`config.mk`:
```
export PLATFORM = asap7
export DESIGN_NAME = branch_resolve
export DESIGN_NICKNAME = d
export VERILOG_FILES = /design/src/rtl/branch_resolve_pkg.sv /design/src/rtl/branch_queue.sv /design/src/rtl/branch_resolve.sv
export SDC_FILE = /design/constraint.sdc
export NUM_CORES = 1
export LEC_CHECK = 0
export BUFFER_PORTS_ARGS = -buffer_cell BUFx3_ASAP7_75t_R
export CORE_AREA = 1 1 13.3 15.9
export CORNER = BC
export CTS_CLUSTER_DIAMETER = 8
export DETAILED_ROUTE_END_ITERATION = 6
export DIE_AREA = 0 0 14.3 16.9
export PLACE_DENSITY_LB_ADDON = 0.3
export SETUP_SLACK_MARGIN = 10.0
export SYNTH_ARGS = -nofsm -noshare
export SYNTH_HDL_FRONTEND = slang
export SYNTH_SLANG_ARGS = --single-unit
```
`constraint.sdc`:
```
# times in ps, capacitances in fF
create_clock -name clk -period 280 [get_ports clk]
set_input_delay 28 -clock clk [delete_from_list [all_inputs] [get_ports clk]]
set_output_delay 28 -clock clk [all_outputs]
set_load 2 [all_outputs]
```
`src/rtl/branch_resolve_pkg.sv`:
```
`default_nettype none
// ============================================================================
// Module   : branch_resolve_pkg
// Purpose  : Shared types and constants for the branch resolution block:
//            default address width, FSM state encoding and the layout of
//            one in-flight branch record.
// Revision : 1.0  initial release
// ============================================================================
package branch_resolve_pkg;

  // Instruction address width (10-bit PC).
  localparam int AW = 10;

  // Recovery FSM encoding.
  typedef enum logic {
    IDLE    = 1'b0,
    RECOVER = 1'b1
  } state_t;

  // One branch record: predicted target in the upper half, not-taken
  // (fall-through) address in the lower half, 2*AW bits in total.
  typedef struct packed {
    logic [AW-1:0] target;
    logic [AW-1:0] fallthru;
  } entry_t;

endpackage
`default_nettype wire

```
`src/rtl/branch_queue.sv`:
```
`default_nettype none
// ============================================================================
// Module   : branch_queue
// Purpose  : In-order circular buffer of predicted-taken branch records.
//            Pointers wrap modulo DEPTH; a separate occupancy count drives
//            full/empty. clear empties the queue on the next edge and takes
//            priority over push/pop.
// Ports    : clk, rst (async, active-low)
//            push/din  - write din at the tail
//            pop       - retire the head entry
//            clear     - discard all entries
//            dout      - current head entry
//            full, empty
// Revision : 1.0  initial release
// ============================================================================
module branch_queue #(
  parameter int DEPTH = 4,
  parameter int W     = 20
) (
  input  logic         clk,
  input  logic         rst,
  input  logic         push,
  input  logic         pop,
  input  logic         clear,
  input  logic [W-1:0] din,
  output logic [W-1:0] dout,
  output logic         full,
  output logic         empty
);

  localparam int c_PTR_W = $clog2(DEPTH);
  localparam int c_CNT_W = $clog2(DEPTH + 1);

  logic [W-1:0]       r_mem [DEPTH];
  logic [c_PTR_W-1:0] r_wr_ptr;
  logic [c_PTR_W-1:0] r_rd_ptr;
  logic [c_CNT_W-1:0] r_count;

  // Storage carries no reset; validity is tracked by the count alone.
  always_ff @(posedge clk) begin
    if (push && !clear) begin
      r_mem[r_wr_ptr] <= din;
    end
  end

  always_ff @(posedge clk or negedge rst) begin
    if (!rst) begin
      r_wr_ptr <= '0;
      r_rd_ptr <= '0;
      r_count  <= '0;
    end else if (clear) begin
      r_wr_ptr <= '0;
      r_rd_ptr <= '0;
      r_count  <= '0;
    end else begin
      // DEPTH is a power of two, so natural pointer overflow is the wrap.
      if (push) r_wr_ptr <= r_wr_ptr + 1'b1;
      if (pop)  r_rd_ptr <= r_rd_ptr + 1'b1;
      case ({push, pop})
        2'b10:   r_count <= r_count + 1'b1;
        2'b01:   r_count <= r_count - 1'b1;
        default: r_count <= r_count;
      endcase
    end
  end

  assign dout  = r_mem[r_rd_ptr];
  assign full  = (r_count == c_CNT_W'(DEPTH));
  assign empty = (r_count == '0);

endmodule
`default_nettype wire

```
`src/rtl/branch_resolve.sv`:
```
`default_nettype none
// ============================================================================
// Module   : branch_resolve
// Purpose  : Tracks branches that fetch redirected as taken, checks each one
//            against the outcome resolved in EX and, on a misprediction,
//            issues a one-cycle fetch correction plus pipeline flush, then
//            ignores wrong-path push/resolve traffic for RECOVER_CYCLES.
// Ports    : clk, rst (async, active-low)
//            hold, push_valid, push_target, push_fallthru   - from fetch
//            res_valid, res_taken, res_target               - from EX
//            correct_en, correction, flush                  - to fetch/pipe
//            busy, full, empty, overflow, underflow,
//            mispredict_cnt                                 - status
// Revision : 1.0  initial release
// ============================================================================
module branch_resolve #(
  parameter int DEPTH          = 4,
  parameter int AW             = branch_resolve_pkg::AW,
  parameter int RECOVER_CYCLES = 2
) (
  input  logic          clk,
  input  logic          rst,
  input  logic          hold,
  input  logic          push_valid,
  input  logic [AW-1:0] push_target,
  input  logic [AW-1:0] push_fallthru,
  input  logic          res_valid,
  input  logic          res_taken,
  input  logic [AW-1:0] res_target,
  output logic          correct_en,
  output logic [AW-1:0] correction,
  output logic          flush,
  output logic          busy,
  output logic          full,
  output logic          empty,
  output logic          overflow,
  output logic          underflow,
  output logic [15:0]   mispredict_cnt
);

  import branch_resolve_pkg::*;

  localparam int c_RC_W = $clog2(RECOVER_CYCLES + 1);

  state_t              r_state, w_state_nxt;
  logic [c_RC_W-1:0]   r_rc_cnt, w_rc_cnt_nxt;
  logic                r_correct_en;
  logic [AW-1:0]       r_correction;
  logic                r_overflow;
  logic                r_underflow;
  logic [15:0]         r_mcnt;

  logic [2*AW-1:0]     w_head;
  logic [AW-1:0]       w_head_target;
  logic [AW-1:0]       w_head_fallthru;
  logic                w_idle;
  logic                w_pop;
  logic                w_mispredict;
  logic [AW-1:0]       w_corr_val;
  logic                w_push_req;
  logic                w_push;

  // Record layout follows entry_t: {target, fallthru}.
  assign w_head_target   = w_head[2*AW-1:AW];
  assign w_head_fallthru = w_head[AW-1:0];

  assign w_idle       = (r_state == IDLE);
  assign w_pop        = res_valid && w_idle && !empty;
  assign w_mispredict = w_pop && (!res_taken || (res_target != w_head_target));
  assign w_corr_val   = res_taken ? res_target : w_head_fallthru;

  // A push that coincides with a mispredict is wrong-path: drop it silently.
  assign w_push_req   = push_valid && !hold && w_idle && !w_mispredict;
  // A simultaneous pop frees a slot, so a full queue still accepts the push.
  assign w_push       = w_push_req && (!full || w_pop);

  branch_queue #(
    .DEPTH (DEPTH),
    .W     (2*AW)
  ) u_queue (
    .clk   (clk),
    .rst   (rst),
    .push  (w_push),
    .pop   (w_pop),
    .clear (w_mispredict),
    .din   ({push_target, push_fallthru}),
    .dout  (w_head),
    .full  (full),
    .empty (empty)
  );

  // Recovery FSM: state register.
  always_ff @(posedge clk or negedge rst) begin
    if (!rst) begin
      r_state  <= IDLE;
      r_rc_cnt <= '0;
    end else begin
      r_state  <= w_state_nxt;
      r_rc_cnt <= w_rc_cnt_nxt;
    end
  end

  // Recovery FSM: next state. The counter is loaded with RECOVER_CYCLES and
  // leaving on a value of 1 makes RECOVER last exactly that many cycles.
  always_comb begin
    w_state_nxt  = r_state;
    w_rc_cnt_nxt = r_rc_cnt;
    case (r_state)
      IDLE: begin
        if (w_mispredict) begin
          w_state_nxt  = RECOVER;
          w_rc_cnt_nxt = c_RC_W'(RECOVER_CYCLES);
        end
      end
      RECOVER: begin
        if (r_rc_cnt == c_RC_W'(1)) begin
          w_state_nxt = IDLE;
        end
        w_rc_cnt_nxt = r_rc_cnt - 1'b1;
      end
      default: begin
        w_state_nxt = IDLE;
      end
    endcase
  end

  // Correction pulse, sticky flags and saturating mispredict counter.
  always_ff @(posedge clk or negedge rst) begin
    if (!rst) begin
      r_correct_en <= 1'b0;
      r_correction <= '0;
      r_overflow   <= 1'b0;
      r_underflow  <= 1'b0;
      r_mcnt       <= '0;
    end else begin
      r_correct_en <= w_mispredict;
      if (w_mispredict) begin
        r_correction <= w_corr_val;
        if (r_mcnt != 16'hFFFF) r_mcnt <= r_mcnt + 16'd1;
      end
      if (w_push_req && full && !w_pop) r_overflow <= 1'b1;
      if (res_valid && w_idle && empty) r_underflow <= 1'b1;
    end
  end

  assign correct_en     = r_correct_en;
  assign flush          = r_correct_en;
  assign correction     = r_correction;
  assign busy           = (r_state == RECOVER);
  assign overflow       = r_overflow;
  assign underflow      = r_underflow;
  assign mispredict_cnt = r_mcnt;

endmodule
`default_nettype wire
```
==> impl_results.md, run 1 <==
- I/O pin count: between 60 and 70
- HP Class: input pin to flop
- Buffers added on ports: between 60 and 70
- Syn avg cell area: roughly 0.13 µm²
- Dpl hpwl: around 1500 µm
- TNS Setup: -1613 ps
- FMAX: between 3000 and 4000 MHz
- Hold_ws: 2.19 ps
- Post-Syn Instances: 757
- Bufs on Longest Clock Path: 2
- Synth Warn #: 1
- Overall die width: 14.3 µm
- # rows: between 50 and 60
- CP max stage cell: DFFASRHQNx1
- Top post-synthesis cells by area: DFFHQNx1 24%, DFFASRHQNx1 15%, OA211x2 13%
- Pin count of the biggest net entering global routing: 40
- #FFs+latches synth: between 100 and 150
- Antenna diodes: 0
- Worst-Margin Slew: between 100 and 150 ps
- CTS H-Tree Depth: 4
- Critical path type: flop to flop
- Seq/Total Area, Yosys: between 30% and 40%
- TritonCTS Buffers: 17
- Yosys top cell by area: DFFHQNx1
- Total Nets Final: 938
- Failing checks: negative setup slack
- Total number of vias: 7290
- Clk_skew: 6.77 ps
- Die Y-Extent: between 15 and 20 µm
- Clock Sinks: 119
- Share of cells above drive strength 1: ~41%
- Grt ovf: 0
- Endpoint type of the worst setup path: flop
- RSZ-0062 raised after global routing: true
- Critical Path Max Stage Delay: 50 ps
- Worst-path fanout max: 8
- CP required: between 300 and 400 ps
- PwrDens: 29100 mW/mm²
- Vias in the first global route: 6731
- CTS root buffer: BUFx4
- Post-layout min period: ~300 ps
- DR pass1 iterations: 6
- WL final: just over 2000 µm
- Worst slew margin: 59.7%
- Max-cap check violation count: 0
- Initial drt markers: ~140
- Synth cell types: 37
- Via/cell ratio: about 7
- Mapped cell area: 95.6 µm²
- Fin crit share: 109%
- Global router's overall resource usage: 10.4%
- First-pass GRT wire length: between 3000 and 4000 µm
- Count of final max-slew check failures: 0
- Clk slew on worst S/H paths: roughly 11 ps
- Peak VDD IR: around 0.0076 V
- Worst skew pair latency: 64 ps
- Crit path DAT: roughly 350 ps
- CP Cell Sequence: BUFx3 -> NAND2x1 -> OA211x2 -> AO21x1 -> XOR2x2 -> OR5x1 -> OR5x1 -> BUFx3 -> AND4x1 -> XNOR2x2
- Synthesis-to-layout area growth: 22.0%
- Gpl congestion: about 0.6
- Final Hold Viols: 0
- Core ar.: between 150 and 200 µm²
- Final setup viols: ~120
- Routed Antenna Nets: 0
- Run status: finished, violations left
- Per-cell routed wire length: roughly 2.0 µm
- Worst Setup Start Kind: flop
- Initial Utilization: 53.5%
- Buffers plus inverters on the worst setup path: 2
- Die Area: between 200 and 250 µm²
- Worst Slack Setup Final: -23.9 ps
- Crit path max-delay family: simple AND/OR/NAND/NOR gates
- DRC Markers: 0
- Synth top area share: roughly a quarter
- Leakage: around 80 nW
- CTS tree: built
-- sequential cells by signal, indices dropped and copies added (netlist names) --
signal,cells
r_rc_cnt,2
busy,1
correction,10
underflow,1
u_queue.r_mem,80
correct_en,1
u_queue.r_count,3
u_queue.r_rd_ptr,2
overflow,1
mispredict_cnt,16
u_queue.r_wr_ptr,2
-- metrics by stage --
| stage | std cells | instance area (µm²) | setup WS, ps | power [mW] | utilization (%) |
|---|---|---|---|---|---|
| final | 1023 | 117 | -23.9 | 3.40 | 65.3 |
| after global routing | 1023 | 117 | -28.3 | 3.49 | 65.3 |
| after CTS | 1014 | 116 | -22.8 | 3.37 | 64.7 |
| after detailed placement | 974 | 109 | -21.6 | 2.58 | 61.0 |
| after global placement | 974 | 109 | -20.0 | 2.56 | 61.0 |
| after floorplan | 795 | 98.6 | -16.4 | 2.28 | - |
-- cell families after synthesis --
family,after synthesis,synth area share [%]
AOI/OAI and AO/OA,252,28.0
buffers and inverters,191,10.9
and+or+nand+nor,162,15.8
DFF,119,39.9
xor gates and xnor gates,32,5.44
other,1,0.0458
-- repair_timing --
| action | in CTS | in global routing |
|---|---|---|
| pin swaps | 5 | 13 |
| resized for setup | 11 | 10 |
| endpoints found under the hold margin | 47 | 3 |
| setup buffers | 0 | 3 |
| setup endpoints to repair | 116 | 116 |
| hold buffers | 6 | 2 |
| cloned | 2 | 4 |
-- cell usage after synthesis --
| library cell | instances |
|---|---|
| XOR2x2 | 8 |
| XNOR2x1 | 5 |
| AOI21x1 | 9 |
| AND2x2 | 25 |
| AND3x1 | 37 |
| AOI221x1 | 1 |
| OR5x1 | 5 |
| AO221x1 | 2 |
| TIEHIx1 | 1 |
| OA211x2 | 104 |
| DFFHQNx1 | 80 |
| OA31x2 | 1 |
| NOR2x1 | 12 |
| OAI21x1 | 7 |
| OA22x2 | 1 |
| BUFx2 | 52 |
| AND4x1 | 4 |
| NAND3x1 | 3 |
| AO211x2 | 2 |
| NAND2x2 | 1 |
| AOI211x1 | 1 |
| OR3x1 | 25 |
| AO21x1 | 101 |
| AO21x2 | 7 |
| OR2x2 | 4 |
| INVx2 | 1 |
| NOR3x1 | 4 |
| AND5x1 | 1 |
| XNOR2x2 | 19 |
| DFFASRHQNx1 | 39 |
| OA21x2 | 15 |
| BUFx6f | 3 |
| OR4x1 | 6 |
| INVx1 | 129 |
| BUFx3 | 6 |
| AOI22x1 | 1 |
| NAND2x1 | 35 |
-- report_power, final --
part	switching, mW	total [mW]	internal [mW]
clock network	0.272	0.786	0.514
logic	0.637	1.42	0.779
registers	0.151	1.19	1.04
-- layer usage --
metal	global-route usage [%]	vias up	routed length (µm)
M5	2.58	0	48
M7	0	-	0
M1	-	2811	-
M6	0	0	0
M4	2.74	52	207
M3	22.3	447	1090
M2	22.8	3980	723
-- path summary, 6_finish.rpt --
| check | startpoint | endpoint | slack [ps] | depth (start not counted) |
|---|---|---|---|---|
| max in group asynchronous | rst | correction[7] | 239 | 3 |
| worst min-delay path | push_target[4] | u_queue.r_mem[1][14] | 2 | 3 |
| worst min register to register | u_queue.r_mem[1][8] | u_queue.r_mem[1][8] | 37 | 1 |
| min in group asynchronous | rst | r_rc_cnt[1] | 11 | 3 |
| worst max-delay path | u_queue.r_rd_ptr[0] | mispredict_cnt[3] | -24 | 10 |
| worst max register to register | u_queue.r_rd_ptr[0] | mispredict_cnt[3] | -24 | 10 |
-- worst register-to-register path: stages (launching register included) --
cell	delay, ps
DFFASRHQNx1	50
BUFx3	23
NAND2x1	8
OA211x2	25
AO21x1	18
XOR2x2	20
OR5x1	35
OR5x1	47
BUFx3	25
AND4x1	16
XNOR2x2	21
-- area by class of cell --
| cell class | count | area (µm²) |
|---|---|---|
| tie cells | 39 | 1.71 |
| flip-flops and latches | 119 | 38.1 |
| inverters | 130 | 5.72 |
| clock inverters | 4 | 0.321 |
| repair buffers | 149 | 14.9 |
| fillers | 879 | 62.1 |
| clock buffers | 28 | 5.21 |
| well taps | 108 | 3.15 |
| multi-input cells | 446 | 47.5 |
-- cells in the final DEF, fill, tap and decap left out, types with 9 or more instances in the layout --
master         n
AO21x2        10
AO21x1        98
OR3x1         25
NOR2x1        12
BUFx2         10
DFFASRHQNx1   39
TIEHIx1       39
AND3x1        37
BUFx3        110
DFFHQNx1      80
OA211x2      104
NAND2x1       35
BUFx10        16
BUFx6f        31
XNOR2x2       19
AND2x2        20
AOI21x1        9
INVx1        128
OA21x2        15
Note: power is estimated with default switching activity, not from simulation.
==> inputs of run 2 (changes only) <==
--- a/config.mk
+++ b/config.mk
@@ -6,12 +6,13 @@
 export NUM_CORES = 1
 export LEC_CHECK = 0
-export BUFFER_PORTS_ARGS = -buffer_cell BUFx3_ASAP7_75t_R
-export CORE_AREA = 1 1 13.3 15.9
+export CORE_AREA = 1 1 13.2 15.8
 export CORNER = BC
 export CTS_CLUSTER_DIAMETER = 8
 export DETAILED_ROUTE_END_ITERATION = 6
-export DIE_AREA = 0 0 14.3 16.9
+export DIE_AREA = 0 0 14.2 16.8
+export DONT_BUFFER_PORTS = 1
 export PLACE_DENSITY_LB_ADDON = 0.3
 export SETUP_SLACK_MARGIN = 10.0
+export SLEW_MARGIN = 10
 export SYNTH_ARGS = -nofsm -noshare
 export SYNTH_HDL_FRONTEND = slang
==> constraint.sdc (replaced) <==
# times in ps, capacitances in fF
create_clock -name clk -period 280 [get_ports clk]
set_input_delay 42 -clock clk [delete_from_list [all_inputs] [get_ports clk]]
set_output_delay 42 -clock clk [all_outputs]
set_load 2 [all_outputs]
==> run 2 against run 1 <==
Net effect:
- the run still ends with negative setup slack unresolved
- global-route usage up 0.41 points
- wire length up 2.5%
- sequential power hardly changed
- largest cell class unchanged
==> impl_results.md, run 2 (synthesis gave the netlist of run 1 again) <==
- DRC Markers: 0 (unchanged)
- Via/cell ratio: 7.40 (+3.8%)
- Critical path type: flop to flop
- Worst Slack Setup Final: -28.6 ps (-4.65 ps)
- Layout filler cell count: 886 (+0.80%)
- Grt ovf: 0 (unchanged)
- Die Y-Extent: 16.8 µm (-0.59%)
- Pin count of the biggest net entering global routing: 40 (unchanged)
- Initial Utilization: 54.0% (+0.48 points)
- Post-layout min period: 309 ps (+4.65 ps)
- Initial drt markers: 205 (+50%)
- Commonest non-fill, non-tap cell in the layout: INVx1
- Comb power frac: 39.7% (-2.0 points)
- Worst skew pair latency: 63 ps (about the same)
- CTS H-Tree Depth: 4 (unchanged)
- FMAX: 3240 MHz (-1.5%)
- Fin crit share: 110% (+1.7 points)
- Power Internal: 2.25 mW (-3.8%)
- Sw Pwr: 1.03 mW (-2.6%)
- Worst slew margin: 56.1% (-3.6 points)
- Clock power frac: 23.9% (+0.8 points)
- Endpoint type of the worst setup path: flop
- Overall die width: 14.2 µm (-0.70%)
- Cells after DPL: 901 (-7.5%)
- Run status: finished, violations left
- Bufs on Longest Clock Path: 2 (unchanged)
- PwrDens: 29300 mW/mm² (+0.69%)
- Final setup viols: 116 (unchanged)
- Core ar.: 177 µm² (-0.88%)
- Antenna diodes: 0 (unchanged)
- Global router's overall resource usage: 10.8% (+0.41 points)
- Total Nets Final: 880 (-6.2%)
- Tot Pwr: 3.28 mW (-3.4%)
- Max reg flops: 80 (unchanged)
- CTS tree: built
- Buffers added on ports: 0 (-100%)
- Max-cap check violation count: 0 (unchanged)
- Most frequent cells in the layout: 128 x INVx1, 104 x OA211x2, 98 x AO21x1
- Synthesis-to-layout area growth: 17.0%
- Dpl hpwl: 1440 µm (-2.7%)
- Largest Register: u_queue.r_mem
- Total number of vias: 7138 (-2.1%)
- Crit path DAT: 356 ps (+7 ps)
- HP Class: input pin to async pin
- Die Area: 239 µm² (-1.3%)
- Worst-Margin Slew: 140 ps (+11.4 ps)
- TNS Setup: -2744 ps (-1131 ps)
- Count of final max-slew check failures: 0 (unchanged)
- CP required: 327 ps (+2 ps)
- Clk slew on worst S/H paths: 11 ps (about the same)
- Peak VDD IR: 0.00846 V (+12%)
- Worst Setup Start Kind: flop
- Switching Fraction: 31.5% (+0.27 points)
- Gpl congestion: 0.594 (+0.75%)
- Final Util: 63.2% (-2.1 points)
- CTS root buffer: BUFx4
- I/O pin count: 69 (unchanged)
- Worst-path fanout max: 10 (+2)
- Vias in the first global route: 6484 (-3.7%)
- First-pass GRT wire length: 3240 µm (-0.80%)
- Clock Sinks: 119 (unchanged)
- Setup crit start: u_queue.r_rd_ptr[0]
- RSZ-0062 raised after global routing: true
- Clk_skew: 4.85 ps (-1.92 ps)
- Worst r2r src: u_queue.r_rd_ptr[0]
- # rows: 54 (unchanged)
- Failing checks: negative setup slack
- TritonCTS Buffers: 17 (unchanged)
- Final Hold Viols: 0 (unchanged)
- Post-Layout Cell Count: 965 (-5.7%)
- Leakage: 76.4 nW (-4.2%)
- Part of the power in registers: 36.4% (+1.2 points)
- DR pass1 iterations: 6 (unchanged)
- Per-cell routed wire length: 2.20 µm (+8.7%)
- WL final: 2120 µm (+2.5%)
- Share of cells above drive strength 1: 37.2% (-3.8 points)
- Routed Antenna Nets: 0 (unchanged)
-- run 2: cell count changes in the layout (fill, tap and decap cells not counted), moves of 2 or more --
cell,before,now
BUFx12f,1,5
INVx3,3,5
BUFx12,3,1
BUFx3,110,46
BUFx6f,31,25
BUFx2,10,17
-- run 2: layout make-up --
class	instances	area, µm²	area share, %
timing repair buffer	91	10.1	9.04
multi-input combinational	446	47.5	42.5
tie	39	1.71	1.52
sequential	119	38.1	34.1
clock inverter	5	0.365	0.326
clock buffer	27	5.15	4.60
tap	108	3.15	2.82
inverter	130	5.74	5.13
-- run 2: critical path, cell delays in order (launching register included) --
cell and delay (ps):
DFFASRHQNx1 48, BUFx6f 21, BUFx6f 15, AND2x4 12
AO21x2 21, AND3x1 13, OR4x1 26, OR5x1 27
OR5x2 49, BUFx6f 21, AND3x1 15, XNOR2x2 21
-- run 2: timing repair --
action / 4_1_cts / 5_1_grt
gates cloned: 8 / 5
hold endpoints to repair: 53 / 4
endpoints found under the setup margin: 117 / 117
pin swaps: 13 / 9
hold buffers: 9 / 4
setup buffers: 5 / 2
gates resized for setup: 25 / 14
-- run 2: worst paths after layout --
kind	depth (start not counted)	end	slack [ps]
min in group clk	3	overflow	3
hold / removal	1	mispredict_cnt[14]	3
max in group asynchronous	1	correction[2]	243
setup reg to reg	11	mispredict_cnt[7]	-29
hold reg to reg	1	u_queue.r_mem[1][11]	35
setup / recovery	11	mispredict_cnt[7]	-29
-- run 2: power groups by stage --
stage	Combinational, mW	Clock, mW	Sequential (mW)
final	1.30	0.785	1.19
after floorplan	1.07	0	1.21
after detailed placement	1.25	0	1.21
after global placement	1.23	0	1.21
after CTS	1.29	0.787	1.19
after global routing	1.36	0.810	1.20
-- run 2: stage by stage --
step	hold slack, ps	worst slack (ps)	instance area [µm²]
2_1_floorplan	25.1	-16.4	98.6
3_3_place_gp	25.9	-31.0	102
3_5_place_dp	25.9	-37.6	102
4_1_cts	0.125	-25.5	110
5_1_grt	0.126	-35.1	112
6_report	2.57	-28.6	112
-- run 2: layer usage --
metal | share of wire, % | global-route usage [%] | vias to the layer above | wire length, µm
M4 | 11 | 3.74 | 46 | 237
M5 | 3.0 | 3.11 | 0 | 64
M7 | 0 | 0 | - | 0
M6 | 0 | 0 | 0 | 0
M1 | - | - | 2691 | -
M2 | 34 | 23.1 | 3914 | 719
M3 | 52 | 22.8 | 487 | 1100
==> inputs of run 3 (changes only) <==
Settings changed: BUFFER_PORTS_ARGS from default to -buffer_cell BUFx3_ASAP7_75t_R, CORE_AREA 1 1 13.2 15.8 to 1 1 12.6 15.1, DIE_AREA 0 0 14.2 16.8 to 0 0 13.6 16.1, DONT_BUFFER_PORTS 1 to default, SYNTH_HIERARCHICAL from default to 1, SYNTH_MINIMUM_KEEP_SIZE from default to 0, TNS_END_PERCENT from default to 5.
==> run 3 against run 2 <==
Net effect:
- synthesized cell count decreased by 15%
- hold slack improved by 2.6 ps
- register-to-register slack got worse by 24 ps
- highest routed layer unchanged
- via count decreased by 16%
- maximum frequency decreased by 7.3%
- non-clock buffer count increased by 84
- die area decreased by 8.2%
- wire length decreased by 22%
- the run still ends with negative setup slack unresolved
- clock-buffer cell count decreased by 2
- clock power decreased by 9.8%
==> impl_results.md, run 3 <==
- Run status: finished, violations left
- Failing checks: negative setup slack
- Share of cells above drive strength 1: 36.7% (-0.49 points)
- Total number of vias: 5963 (-16%)
- XOR/XNOR share of the synthesized area: 5.01% (-0.43 points)
- Leakage: 67.3 nW (-12%)
- RSZ-0062 raised after global routing: true
- Worst r2r src: u_queue/r_rd_ptr[0]
- Post-Syn Instances: 643 (-15%)
- I/O pin count: 69 (unchanged)
- Clk slew on worst S/H paths: 10 ps (about the same)
- Mapped cell area: 83.8 µm² (-12%)
- Worst reg2reg setup slack: -53 ps (-24 ps)
- HP Class: input pin to flop
- DP Area: 98.5 µm² (-3.6%)
- Vias in the first global route: 5722 (-12%)
- Synth top area share: 27.8% (+3.4 points)
- Synthesis-to-layout area growth: 27.9%
- Switching Fraction: 32.0% (+0.56 points)
- Simple-Gate Fraction of Synth Area: 20.7% (+4.9 points)
- Capturing point of the worst reg2reg path: u_queue/r_mem[3][15]
- Fin crit share: 119% (+8.6 points)
- CP Cell Sequence: BUFx6f -> BUFx12f -> NAND2x2 -> OA211x2 -> AO21x1 -> XNOR2x2 -> AND4x1 -> AO31x2 -> AND5x2 -> INVx3 -> OR4x2 -> BUFx4f -> NAND2x1 -> OA21x2
- First-pass GRT wire length: 2680 µm (-17%)
- Overall die width: 13.6 µm (-4.2%)
- PwrDens: 36800 mW/mm² (+25%)
- Die Area: 219 µm² (-8.2%)
- Count of final max-slew check failures: 0 (unchanged)
- Synth Warn #: 33 (+32)
- Max reg flops: 80 (unchanged)
- Initial Utilization: 52.7% (-1.3 points)
- Clk_skew: 3.68 ps (-1.17 ps)
- DR pass1 iterations: 3 (-3)
- CP max stage cell: OR4x2
- TritonCTS Buffers: 17 (unchanged)
- Comb power frac: 46.3% (+6.6 points)
- Initial drt markers: 116 (-43%)
- Most instantiated library cell after synthesis: AO21x1
- Antenna diodes: 0 (unchanged)
- Via/cell ratio: 6.25 (-15%)
- Yosys top cell by area: DFFHQNx1
- Worst skew pair latency: 61 ps (-2 ps)
- Total Nets Final: 875 (-0.57%)
- Power Internal: 2.68 mW (+19%)
- Global router's overall resource usage: 9.51% (-1.3 points)
- DRC Markers: 0 (unchanged)
- Critical path type: flop to flop
- Largest family of logic cells by synthesized area: simple AND/OR/NAND/NOR gates
- CTS root buffer: BUFx4
- Worst-path fanout max: 7 (-3)
- Synth cell types: 31 (-16%)
- Clock Sinks: 119 (unchanged)
- Most frequent cells in the layout: 134 x BUFx3, 105 x AO21x1, 89 x INVx1
- Hold_sp: res_valid
- Syn avg cell area: 0.130 µm² (+3.2%)
- Core ar.: 159 µm² (-10%)
- Clock power frac: 18.0% (-5.9 points)
- Buffers added on ports: 68 (+68)
- Adder-cell area share of the yosys netlist: 0% (unchanged)
- Crit path DAT: 384 ps (+28 ps)
- Bufs on Longest Clock Path: 2 (unchanged)
- Largest Register: u_queue/r_mem
- Final setup viols: 100 (-14%)
- Sw Pwr: 1.26 mW (+22%)
- Top post-synthesis cells by area: DFFHQNx1 28%, DFFASRHQNx1 18%, AO21x1 11%
- #FFs+latches synth: 119 (unchanged)
- Worst R2R Path Depth: 14 (+3)
- CTS H-Tree Depth: 4 (unchanged)
- Endpoint type of the worst setup path: flop
- Seq/Total Area, Yosys: 45.5% (+5.6 points)
- Commonest non-fill, non-tap cell in the layout: BUFx3
- Compound-Gate Fraction of Synth Area: 20.2% (-7.7 points)
- WL final: 1650 µm (-22%)
- Gpl congestion: 0.539 (-9.3%)
- Worst Slack Setup Final: -52.8 ps (-24.2 ps)
- Grt ovf: 0 (unchanged)
- CTS tree: built
- Layout filler cell count: 823 (-7.1%)
- Max-cap check violation count: 0 (unchanged)
- FMAX: 3010 MHz (-7.3%)
- # rows: 51 (-5.6%)
- Area of the multi-input gates: 38.9 µm² (-18%)
- FFs w/ async S/R, synth: 32.8% (unchanged)
- Peak VDD IR: 0.00737 V (-13%)
- Final Hold Viols: 0 (unchanged)
- Worst slew margin: 65.9% (+9.8 points)
- Final Cell Area: 107 µm² (-4.2%)
- Hold EP: underflow
- Routed Antenna Nets: 0 (unchanged)
- CP required: 331 ps (+4 ps)
- Post-layout min period: 333 ps (+24.2 ps)
- Per-cell routed wire length: 1.73 µm (-21%)
- Commonest cells post-synth: 105 x AO21x1, 91 x INVx1, 81 x NOR2x1
- Hold Path Cell Cnt: 3
- Worst slack, placed: -58.9 ps (-21.3 ps)
- Dpl hpwl: 1170 µm (-18%)
- Critical Path Max Stage Delay: 43 ps (-7 ps)
- Die Y-Extent: 16.1 µm (-4.2%)
- Pin count of the biggest net entering global routing: 40 (unchanged)
- Worst-Margin Slew: 109 ps (-31.4 ps)
- Part of the power in registers: 35.7% (-0.7 points)
- Top_reg_cell synth: DFFHQNx1
- Register Area: 38.1 µm² (unchanged)
- Worst Setup Start Kind: flop
## run 3: cell count changes in the layout (fill, tap and decap cells not counted), moves of 10 or more
cell and delta:
BUFx3 +88, OA211x2 -74, NOR2x1 +68, INVx1 -39, AND3x1 -26, NAND2x1 +19
BUFx6f -14, OR3x1 -14, AND2x2 -13, AO21x2 -10
## run 3: cell type report
cell class              count  area share [%]
clock inverters             7           0.476
repair buffers            175            15.2
clock buffers              25            4.15
flip-flops and latches    119            35.6
multi-input cells         393            36.3
well taps                 102            2.77
tie cells                  39            1.59
inverters                  94            3.98
## run 3: what timing repair did
action,4_1_cts,5_1_grt
resized for setup,23,8
hold buffers,21,1
cloned,7,1
setup buffers,3,1
hold endpoints to repair,119,5
setup endpoints to repair,113,113
pin swaps,8,2
## run 3: layer usage
layer | GRT usage [%] | routed length, µm | up-vias
M7 | 0 | 0 | -
M1 | - | - | 2426
M5 | 2.96 | 52 | 0
M6 | 0 | 0 | 0
M2 | 20.4 | 599 | 3187
M3 | 19.7 | 843 | 305
M4 | 3.27 | 153 | 45
## run 3: critical path: cells and delay by family, from the launching register on
kind / cells / cell delay (ps)
buffers and inverters: 4 / 62
AND/OR/NAND/NOR: 5 / 113
AO/OA/AOI/OAI: 4 / 80
XOR/XNOR: 1 / 21
flip-flops: 1 / 42
## run 3: worst max-delay path by stage
stage	from	slack, ps	cells after the start	endpoint
final	u_queue/r_rd_ptr[0]	-53	14	u_queue/r_mem[3][15]
after global routing	u_queue/r_rd_ptr[0]	-59	14	u_queue/r_mem[3][5]
after CTS	u_queue/r_rd_ptr[0]	-49	14	u_queue/r_mem[3][16]
after detailed placement	u_queue/r_rd_ptr[0]	-59	15	u_queue/r_mem[1][10]
after global placement	u_queue/r_rd_ptr[0]	-52	14	u_queue/r_mem[3][2]
after floorplan	u_queue/r_rd_ptr[0]	-64	15	u_queue/r_mem[3][0]
## run 3: power by group through the flow
stage | clock [mW] | combinational [mW] | sequential, mW
after floorplan | 0 | 1.33 | 1.42
after global placement | 0 | 1.73 | 1.41
after detailed placement | 0 | 1.75 | 1.42
after CTS | 0.714 | 1.82 | 1.40
after global routing | 0.737 | 1.90 | 1.42
final | 0.708 | 1.83 | 1.41
## run 3: cells by family (layout without fill, tap and decap cells)
kind of cell,Yosys count,after routing
flops,119,119
other cells,2,39
buf+inv,129,301
compound gates,173,173
simple gates,194,194
xor+xnor,26,26
## run 3: through the flow
stage                     hold slack (ps)  power [mW]  std cells  utilization [%]  setup TNS [ps]
after global placement               39.0        3.14        888             61.9           -4024
after floorplan                      25.1        2.75        680                -           -4328
final                                5.21        3.94        954             67.4           -3505
after global routing                 1.62        4.06        954             67.4           -4141
after detailed placement             39.3        3.17        888             61.9           -4515
after CTS                            1.95        3.93        951             67.1           -3077
